===== src/rtl/hazard_scoreboard_pkg.sv =====
// Shared decode constants, latency classes and the latency table for the
// hazard scoreboard.
package hazard_scoreboard_pkg;

    // Base opcodes for RV32 instruction groups
    localparam logic [6:0] OPC_OP     = 7'b0110011;
    localparam logic [6:0] OPC_OPIMM  = 7'b0010011;
    localparam logic [6:0] OPC_LOAD   = 7'b0000011;
    localparam logic [6:0] OPC_STORE  = 7'b0100011;
    localparam logic [6:0] OPC_BRANCH = 7'b1100011;
    localparam logic [6:0] OPC_LUI    = 7'b0110111;
    localparam logic [6:0] OPC_AUIPC  = 7'b0010111;
    localparam logic [6:0] OPC_JAL    = 7'b1101111;
    localparam logic [6:0] OPC_JALR   = 7'b1100111;

    // funct7 value that turns an OP instruction into multiply/divide
    localparam logic [6:0] FUNCT7_MD  = 7'b0000001;

    typedef enum logic [1:0] {
        LAT_ALU  = 2'd0,
        LAT_LOAD = 2'd1,
        LAT_MD   = 2'd2
    } lat_class_e;

    typedef struct packed {
        logic       use1;
        logic       use2;
        logic       writes;
        lat_class_e cls;
    } decode_t;

    // Cycles until a result can be consumed. The counters are 4 bits wide,
    // so the unforwarded MD latency is clamped at 15.
    function automatic logic [3:0] latency_of(lat_class_e cls, bit fwd_en, int md_lat);
        int lat;
        case (cls)
            LAT_LOAD: lat = fwd_en ? 1 : 3;
            LAT_MD:   lat = fwd_en ? md_lat : md_lat + 2;
            default:  lat = fwd_en ? 0 : 3;
        endcase
        if (lat > 15) lat = 15;
        return 4'(lat);
    endfunction

endpackage


===== src/rtl/hazard_scoreboard_if.sv =====
// ID-stage request / stall response bundle between the decode stage and the
// hazard scoreboard.
interface hazard_scoreboard_if #(
    parameter int CNT_W = 16
);
    logic             id_valid_ip;
    logic [6:0]       ID_instr_opcode_ip;
    logic [6:0]       ID_funct7_ip;
    logic [4:0]       ID_src1_addr_ip;
    logic [4:0]       ID_src2_addr_ip;
    logic [4:0]       ID_dest_addr_ip;
    logic             flush_ip;
    logic             stall_op;
    logic [CNT_W-1:0] stall_cycles_op;

    modport master (
        output id_valid_ip, ID_instr_opcode_ip, ID_funct7_ip,
        output ID_src1_addr_ip, ID_src2_addr_ip, ID_dest_addr_ip, flush_ip,
        input  stall_op, stall_cycles_op
    );

    modport slave (
        input  id_valid_ip, ID_instr_opcode_ip, ID_funct7_ip,
        input  ID_src1_addr_ip, ID_src2_addr_ip, ID_dest_addr_ip, flush_ip,
        output stall_op, stall_cycles_op
    );
endinterface


===== src/rtl/hazard_decode.sv =====
// Combinational opcode decode: which sources are read, whether a destination
// is written, and which latency class the result belongs to.
module hazard_decode
    import hazard_scoreboard_pkg::*;
(
    input  logic [6:0] opcode_i,
    input  logic [6:0] funct7_i,
    input  logic [4:0] dest_i,
    output decode_t    dec_o
);

    // Map opcode to register usage; writes to x0 are dropped here
    always_comb begin
        // NOTE: every field gets a default first so no path leaves it unassigned and infers a latch.
        dec_o        = '0;
        dec_o.cls    = LAT_ALU;
        case (opcode_i)
            OPC_OP: begin
                dec_o.use1   = 1'b1;
                dec_o.use2   = 1'b1;
                dec_o.writes = 1'b1;
                dec_o.cls    = (funct7_i == FUNCT7_MD) ? LAT_MD : LAT_ALU;
            end
            OPC_STORE, OPC_BRANCH: begin
                dec_o.use1 = 1'b1;
                dec_o.use2 = 1'b1;
            end
            OPC_OPIMM, OPC_JALR: begin
                dec_o.use1   = 1'b1;
                dec_o.writes = 1'b1;
            end
            OPC_LOAD: begin
                dec_o.use1   = 1'b1;
                dec_o.writes = 1'b1;
                dec_o.cls    = LAT_LOAD;
            end
            OPC_LUI, OPC_AUIPC, OPC_JAL: begin
                dec_o.writes = 1'b1;
            end
            default: ;
        endcase
        if (dest_i == 5'd0) dec_o.writes = 1'b0;
    end

endmodule


===== src/rtl/hazard_scoreboard.sv =====
// Register hazard scoreboard: per-register ready counters, multiply/divide
// unit occupancy and a saturating stall counter. Stall is a same-cycle
// decision on the instruction sitting in ID.
module hazard_scoreboard
    import hazard_scoreboard_pkg::*;
#(
    parameter int NUM_REGS = 32,
    parameter int FWD_EN   = 1,
    parameter int MD_LAT   = 8,
    parameter int CNT_W    = 16
) (
    input  logic                clk,
    input  logic                reset,
    hazard_scoreboard_if.slave  bus
);

    localparam logic [3:0] L_ALU  = latency_of(LAT_ALU,  FWD_EN != 0, MD_LAT);
    localparam logic [3:0] L_LOAD = latency_of(LAT_LOAD, FWD_EN != 0, MD_LAT);
    localparam logic [3:0] L_MD   = latency_of(LAT_MD,   FWD_EN != 0, MD_LAT);
    localparam logic [3:0] MD_OCC = 4'(MD_LAT);

    logic [3:0]       cnt_q [NUM_REGS];
    logic [3:0]       cnt_d [NUM_REGS];
    logic [3:0]       md_busy_q, md_busy_d;
    logic [CNT_W-1:0] stall_cnt_q, stall_cnt_d;

    decode_t          dec;
    logic [3:0]       dest_lat;
    logic             raw1, raw2, waw, structural;
    logic             stall, issue;
    logic [4:0]       src1, src2, dest;

    assign src1 = bus.ID_src1_addr_ip;
    assign src2 = bus.ID_src2_addr_ip;
    assign dest = bus.ID_dest_addr_ip;

    hazard_decode u_decode (
        .opcode_i (bus.ID_instr_opcode_ip),
        .funct7_i (bus.ID_funct7_ip),
        .dest_i   (dest),
        .dec_o    (dec)
    );

    // Latency the ID instruction would load into its destination counter
    always_comb begin
        case (dec.cls)
            LAT_LOAD: dest_lat = L_LOAD;
            LAT_MD:   dest_lat = L_MD;
            default:  dest_lat = L_ALU;
        endcase
    end

    // Hazard detection and issue qualification for the ID instruction
    always_comb begin
        raw1       = dec.use1 && (src1 != 5'd0) && (cnt_q[src1] != 4'd0);
        raw2       = dec.use2 && (src2 != 5'd0) && (cnt_q[src2] != 4'd0);
        waw        = dec.writes && (cnt_q[dest] > dest_lat);
        structural = (dec.cls == LAT_MD) && (md_busy_q > 4'd1);
        stall      = bus.id_valid_ip && !bus.flush_ip && (raw1 || raw2 || waw || structural);
        issue      = bus.id_valid_ip && !bus.flush_ip && !stall;
    end

    // Next state: age every counter, then let an issuing write override its dest
    always_comb begin
        for (int r = 0; r < NUM_REGS; r++) begin
            cnt_d[r] = (cnt_q[r] != 4'd0) ? cnt_q[r] - 4'd1 : 4'd0;
        end
        if (issue && dec.writes) cnt_d[dest] = dest_lat;

        md_busy_d = (md_busy_q != 4'd0) ? md_busy_q - 4'd1 : 4'd0;
        if (issue && dec.cls == LAT_MD) md_busy_d = MD_OCC;

        stall_cnt_d = stall_cnt_q;
        if (stall && stall_cnt_q != {CNT_W{1'b1}}) stall_cnt_d = stall_cnt_q + CNT_W'(1);
    end

    // State registers; reset empties the scoreboard asynchronously
    always_ff @(posedge clk or negedge reset) begin
        if (!reset) begin
            // NOTE: the counter array must be reset, otherwise stale pending bits would stall the first instructions.
            cnt_q       <= '{default: '0};
            md_busy_q   <= '0;
            stall_cnt_q <= '0;
        end else begin
            // NOTE: non-blocking so every register samples the pre-edge value of the others.
            cnt_q       <= cnt_d;
            md_busy_q   <= md_busy_d;
            stall_cnt_q <= stall_cnt_d;
        end
    end

    assign bus.stall_op        = stall;
    assign bus.stall_cycles_op = stall_cnt_q;

endmodule


===== src/flat_wrapper.sv =====
// flat-port wrapper written by rule: the top's interface ports become plain ports
module hazard_scoreboard_flat import hazard_scoreboard_pkg::*;
#(
    parameter int NUM_REGS = 32,
    parameter int FWD_EN   = 1,
    parameter int MD_LAT   = 8,
    parameter int CNT_W    = 16
)
  (clk, reset, bus_id_valid_ip, bus_ID_instr_opcode_ip, bus_ID_funct7_ip, bus_ID_src1_addr_ip, bus_ID_src2_addr_ip, bus_ID_dest_addr_ip, bus_flush_ip, bus_stall_op, bus_stall_cycles_op);
  hazard_scoreboard_if #(.CNT_W(CNT_W)) bus_i ();
  input  logic clk;
  input  logic reset;
  input wire logic [$bits(bus_i.id_valid_ip)-1:0] bus_id_valid_ip;
  input wire logic [$bits(bus_i.ID_instr_opcode_ip)-1:0] bus_ID_instr_opcode_ip;
  input wire logic [$bits(bus_i.ID_funct7_ip)-1:0] bus_ID_funct7_ip;
  input wire logic [$bits(bus_i.ID_src1_addr_ip)-1:0] bus_ID_src1_addr_ip;
  input wire logic [$bits(bus_i.ID_src2_addr_ip)-1:0] bus_ID_src2_addr_ip;
  input wire logic [$bits(bus_i.ID_dest_addr_ip)-1:0] bus_ID_dest_addr_ip;
  input wire logic [$bits(bus_i.flush_ip)-1:0] bus_flush_ip;
  output wire logic [$bits(bus_i.stall_op)-1:0] bus_stall_op;
  output wire logic [$bits(bus_i.stall_cycles_op)-1:0] bus_stall_cycles_op;
  assign bus_i.id_valid_ip = bus_id_valid_ip;
  assign bus_i.ID_instr_opcode_ip = bus_ID_instr_opcode_ip;
  assign bus_i.ID_funct7_ip = bus_ID_funct7_ip;
  assign bus_i.ID_src1_addr_ip = bus_ID_src1_addr_ip;
  assign bus_i.ID_src2_addr_ip = bus_ID_src2_addr_ip;
  assign bus_i.ID_dest_addr_ip = bus_ID_dest_addr_ip;
  assign bus_i.flush_ip = bus_flush_ip;
  assign bus_stall_op = bus_i.stall_op;
  assign bus_stall_cycles_op = bus_i.stall_cycles_op;
  hazard_scoreboard #(.NUM_REGS(NUM_REGS), .FWD_EN(FWD_EN), .MD_LAT(MD_LAT), .CNT_W(CNT_W)) u_core (.clk(clk), .reset(reset), .bus(bus_i));
endmodule

===== config.mk =====
export PLATFORM = asap7
export DESIGN_NAME = hazard_scoreboard_flat
export DESIGN_NICKNAME = d
export VERILOG_FILES = /design/src/rtl/hazard_scoreboard_pkg.sv /design/src/rtl/hazard_scoreboard_if.sv /design/src/rtl/hazard_decode.sv /design/src/rtl/hazard_scoreboard.sv /design/src/flat_wrapper.sv
export SDC_FILE = /design/constraint.sdc
export NUM_CORES = 1
export LEC_CHECK = 0
export BUFFER_PORTS_ARGS = -buffer_cell BUFx2_ASAP7_75t_R
export CAP_MARGIN = 10
export CORE_ASPECT_RATIO = 0.9
export CORE_UTILIZATION = 45
export CORNER = BC
export DETAILED_ROUTE_END_ITERATION = 12
export GPL_ROUTABILITY_DRIVEN = 0
export GPL_TIMING_DRIVEN = 0
export SYNTH_ARGS = -nofsm -noshare
export SYNTH_HDL_FRONTEND = slang
export SYNTH_HIERARCHICAL = 1
export SYNTH_MINIMUM_KEEP_SIZE = 0
export SYNTH_SLANG_ARGS = --single-unit

===== constraint.sdc =====
# times in ps, capacitances in fF
create_clock -name clk -period 440 [get_ports clk]
set_input_delay 66 -clock clk [delete_from_list [all_inputs] [get_ports clk]]
set_output_delay 66 -clock clk [all_outputs]
set_load 10 [all_outputs]

**Word level (Yosys, flattened, before mapping)**

Index checks and enable logic that the tools add are counted.

- Flip-flop bits (word level): 148
- Bits in latches: 0
- RAM bits: 0
- ROM bits: 0
- Logic and storage cells: 203
- Memories: 0

- $add $sub $neg: 34
- Multipliers: 0
- Divide/modulo/power cells: 0
- $lt $le $gt $ge: 6
- Equal/unequal tests: 13
- Shift operators: 0
- Muxes and demuxes: 54
- Bitwise operators: 3
- Reduce and logical (&&, ||, !) cells: 59

Operator list:

| cell | count |
|---|---|
| 2-to-1 mux 4 bit | 41 |
| nonzero test 4 bit | 35 |
| subtractor 4 x 1 -> 4 bit, second input constant | 33 |
| bitwise mux 128 bit | 1 |
| 2-to-1 mux 128 bit | 1 |
| binary-select mux 4 bit (select 5 bit) | 3 |
| == test 7 x 6 -> 1 bit, second input constant | 3 |
| == test 7 bit, second input constant | 3 |
| demux 4 bit (select 5 bit) | 1 |
| >= comparator 6 bit, second input constant | 3 |
| inverter 5 -> 6 bit | 3 |
| adder 16 x 1 -> 16 bit, second input constant | 1 |
| != test 16 bit, second input constant | 1 |
| == test 7 x 5 -> 1 bit, second input constant | 2 |
| logical AND 1 bit | 13 |
| nonzero test 5 bit | 2 |
| case mux 4 bit (2 select lines) | 1 |
| == test 7 x 1 -> 1 bit, second input constant | 1 |
| == test 7 x 2 -> 1 bit, second input constant | 1 |
| OR reduction 7 bit | 1 |
| < comparator 6 x 1 -> 1 bit, second input constant | 1 |
| OR reduction 6 bit | 1 |
| logical NOT 5 bit | 1 |
| > comparator 4 x 1 -> 1 bit, second input constant | 1 |
| 9 further kinds | 15 |

**Logic depth before layout (Yosys ltp)**

- Depth in word-level cells: 14
- Depth in mapped cells: 14

**Modules after synthesis**

The synthesis kept the hierarchy.

Modules (own cells, without submodules):

| module | instances | cells each | area an instance (um^2) | sequential area each (um^2) |
|---|---|---|---|---|
| hazard_scoreboard | 1 | 1188 | 151.967 | 56.104 |
| hazard_decode | 1 | 23 | 2.202 | 0.000 |

**Least setup slack after synthesis**

Ideal clock, no wire load.

- Path type: input-to-output
- Start: input bus_ID_dest_addr_ip[3]
- End: output bus_stall_op
- Data arrival time: 321.0 ps
- Data required time: 374.0 ps
- Slack: 53.0 ps
- Cell stages on the path: 11
- Cell sequence: BUFx6f > INVx1 > AND2x2 > AO33x2 > OR5x1 > OA21x2 > OR5x1 > OA22x2 > OR3x2 > BUFx6f > AND2x2

- Longest elaborated chain between the ends: 9
- Elaborated cells on any way between the ends: 11

Ends and longest elaborated chain:

| item | line | text |
|---|---|---|
| from (decl) | flat_wrapper.sv:18 | `input wire logic [$bits(bus_i.ID_dest_addr_ip)-1:0] bus_ID_dest_addr_ip;` |
| inverter 5 -> 6 bit (implied by the code) | hazard_scoreboard.sv:57 | `waw = dec.writes && (cnt_q[dest] > dest_lat);` |
| binary-select mux 4 bit (select 5 bit) | hazard_scoreboard.sv:57 |  |
| 2-to-1 mux 4 bit (implied by the code) (2 in a row) | hazard_scoreboard.sv:57 |  |
| > comparator 4 bit | hazard_scoreboard.sv:57 |  |
| logical AND 1 bit (*) | hazard_scoreboard.sv:57 |  |
| logical OR 1 bit (*) (2 in a row) | hazard_scoreboard.sv:59 | `stall = bus.id_valid_ip && !bus.flush_ip && (raw1 \|\| raw2 \|\| waw \|\| structural);` |
| logical AND 1 bit (*) | hazard_scoreboard.sv:59 |  |
| to (decl) | flat_wrapper.sv:20 | `output wire logic [$bits(bus_i.stall_op)-1:0] bus_stall_op;` |

Every way passes the cells marked *; elsewhere a longest branch is shown, timed or not. The select of a mux whose other input is x is not followed.

**Worst setup path in the final report**

- Start: input bus_ID_dest_addr_ip[1]
- End: output bus_stall_op

The elaborated chain is that of the path after synthesis.

==> metrics.txt <==
internal power roughly 940 uW; FF/Latch Area 56.1 um2; Sw Pwr approximately 530 uW; fin crit period between 400 and 500 ps; WS Path Type in2out; root buffer cell BUFx4; register area share after synthesis 0.364; total die area approximately 420 um2; IO Port Bufs 48; GRT Total Usage 0.134; Synth Flop Type DFFASRHQNx1; Mean Syn Cell Area roughly 0.13 um2; vias in the first global route approximately 11000; TritonRoute pass-1 iters 4; Clk pwr share 0.360; TritonCTS clock tree built; commonest non-fill, non-tap cells in the layout 148 x DFFASRHQNx1, 148 x TIEHIx1, 133 x INVx1, 125 x AO21x1, 96 x BUFx2; Initial DRC Count between 300 and 400; arrival time worst endpoint around 370 ps; Boundary Pins 50; Core ar. 336 um2; part of the power in registers 0.300; status completed; pwr dens ~8400 nW/um2; DRC 0; largest net degree at the start of global routing 53; TNS Setup 0 ps; Rel. slew slack 0.526; hold buffer count at CTS 0; Nets 1482; final hold viol count 0; clk_skew roughly 4.7 ps; DR vias/cell 8.39; crit start category input pin; Multi-input gate area between 80 and 90 um2; CP required 374 ps; Detail Placement HPWL ~3400 um; register bit count reported by yosys 148; VDD IR max roughly 3000 uV; placed insts ~1500; via count roughly 13000; Max Cap Viol 0; M3 WL approximately 2300 um; slowest CP cell BUFx2; setup violators final 0; diode count 0; Fmax achieved roughly 2300 MHz; Setup crit end kind output pin; clock sink count 148; final slew viol count 0; Area Growth Syn to Fin 14.4%; Die X roughly 22 um; first-pass GRT wire length 6730 um; post-route insts no fill ~1600; fin crit share 0.994; Die Y-Extent slightly below 20 um; placed instance area roughly 170 um2; wl on M2 between 1500 and 2000 um; Syn. warnings 34; Post-Syn Area 154 um2; asr flop ratio synth 1.00; CTS Buf Count 17; clk slew on worst S/H paths between 10 and 15 ps; per-cell routed wire length about 3 um; Yosys cell types a little over 40; LEAKAGE slightly above 0.1 uW; later-pin clock latency in the skew report between 60 and 70 ps; Fillers approximately 1900; M4 wire len ~660 um; number of core rows 64; combinational group share of total power 0.340; Initial Util 0.459; share of layout cells above drive strength 1 0.278; final wirelength 4720 um; Cell Chain, Critical Path BUFx2 > BUFx4f > BUFx3 > AND2x2 > BUFx2 > AO221x1 > OAI22x1 > OR5x1 > OA22x2 > OR3x2 > BUFx6f > AND2x2 > BUFx4f; gr ovfl total 0; post-route cell area between 150 and 200 um2; Hold Path Class in2async; WP buf/inv 6; Worst Path Max Fanout 10; CP max stage delay 32 ps; RSZ-0062 raised after global routing false; CP top delay family buffers and inverters; Worst-Margin Slew roughly 150 ps; Switching Share 0.360; H-tree depth 4; Synth Instances between 1000 and 1500; buffer depth of the longest clock path 2; DRT antenna net count 0
-- power by group through the flow --
stage	sequential (uW)	combinational [uW]	clock, uW
final	443	502	531
after global routing	446	516	550
after CTS	445	486	533
after floorplan	445	404	0
after detailed placement	453	481	0
after global placement	454	476	0
-- routing by layer --
metal | share of wire | GRT usage
M7 | 0 | 0
M2 | 0.36 | 0.322
M5 | 0.022 | 0.0263
M4 | 0.14 | 0.0435
M3 | 0.48 | 0.263
M6 | 0.00021 | 0
-- metrics by stage --
stage,setup slack (ps),util,hold slack (ps),total power (uW)
after global routing,0.215,0.525,2.74,1510
after floorplan,53.0,-,37.8,849
after CTS,0.0553,0.519,8.94,1460
after detailed placement,-24.8,0.502,39.5,934
final,2.59,0.525,6.40,1480
after global placement,-25.1,0.500,39.1,930
-- registers in the layout (all words and copies together) (netlist names) --
signal and cells:
u_core/cnt_q 128, u_core/md_busy_q 4, u_core/bus.stall_cycles_op 16
-- cells in the mapped netlist (all sizes together) (40+ instances only) --
| library cell | instances | share of area |
|---|---|---|
| OR3 | 50 | 0.028 |
| DFFASRHQN | 148 | 0.36 |
| AO21 | 127 | 0.072 |
| AND3 | 84 | 0.048 |
| AND4 | 69 | 0.047 |
| NAND2 | 80 | 0.045 |
| NOR2 | 66 | 0.038 |
| INV | 136 | 0.039 |
| OA211 | 40 | 0.030 |
| AND2 | 56 | 0.032 |
| OA21 | 58 | 0.038 |
| BUF | 74 | 0.042 |
-- final timing paths --
check	start	endpoint	slack (ps)	cells past startpoint
setup / recovery	bus_ID_dest_addr_ip[1]	bus_stall_op	3	13
hold / removal	reset	u_core/bus.stall_cycles_op[9]	6	1
setup reg to reg	u_core/cnt_q[108]	u_core/cnt_q[119]	85	12
hold reg to reg	u_core/bus.stall_cycles_op[15]	u_core/bus.stall_cycles_op[15]	40	1
max in group asynchronous	reset	u_core/cnt_q[121]	294	3
min in group clk	bus_id_valid_ip	u_core/md_busy_q[3]	40	3
-- cells by family (layout without fill, tap and decap cells) --
| family | count (synthesis) | count (layout) | synth area share |
|---|---|---|---|
| simple gates | 500 | 500 | 0.305 |
| compound gates | 330 | 330 | 0.227 |
| buf+inv | 210 | 314 | 0.0810 |
| flops | 148 | 148 | 0.364 |
| xor+xnor | 22 | 22 | 0.0229 |
| other cells | 1 | 148 | 0.000284 |
-- area by class of cell --
class / count / share of cell area
multi-input cells: 852 / 0.485
clock buffers: 27 / 0.0286
clock inverters: 5 / 0.00231
well taps: 128 / 0.0212
plain buffers: 74 / 0.0389
tie cells: 148 / 0.0367
inverters: 136 / 0.0340
flip-flops and latches: 148 / 0.318
repair buffers: 72 / 0.0347
-- repair_timing --
item | CTS | global route
pin swaps | 1 | 1
cloned | 0 | 0
setup buffers | 3 | 19
setup endpoints to repair | 1 | 1
resized for setup | 2 | 18
Power figures use the tool's default switching activity.
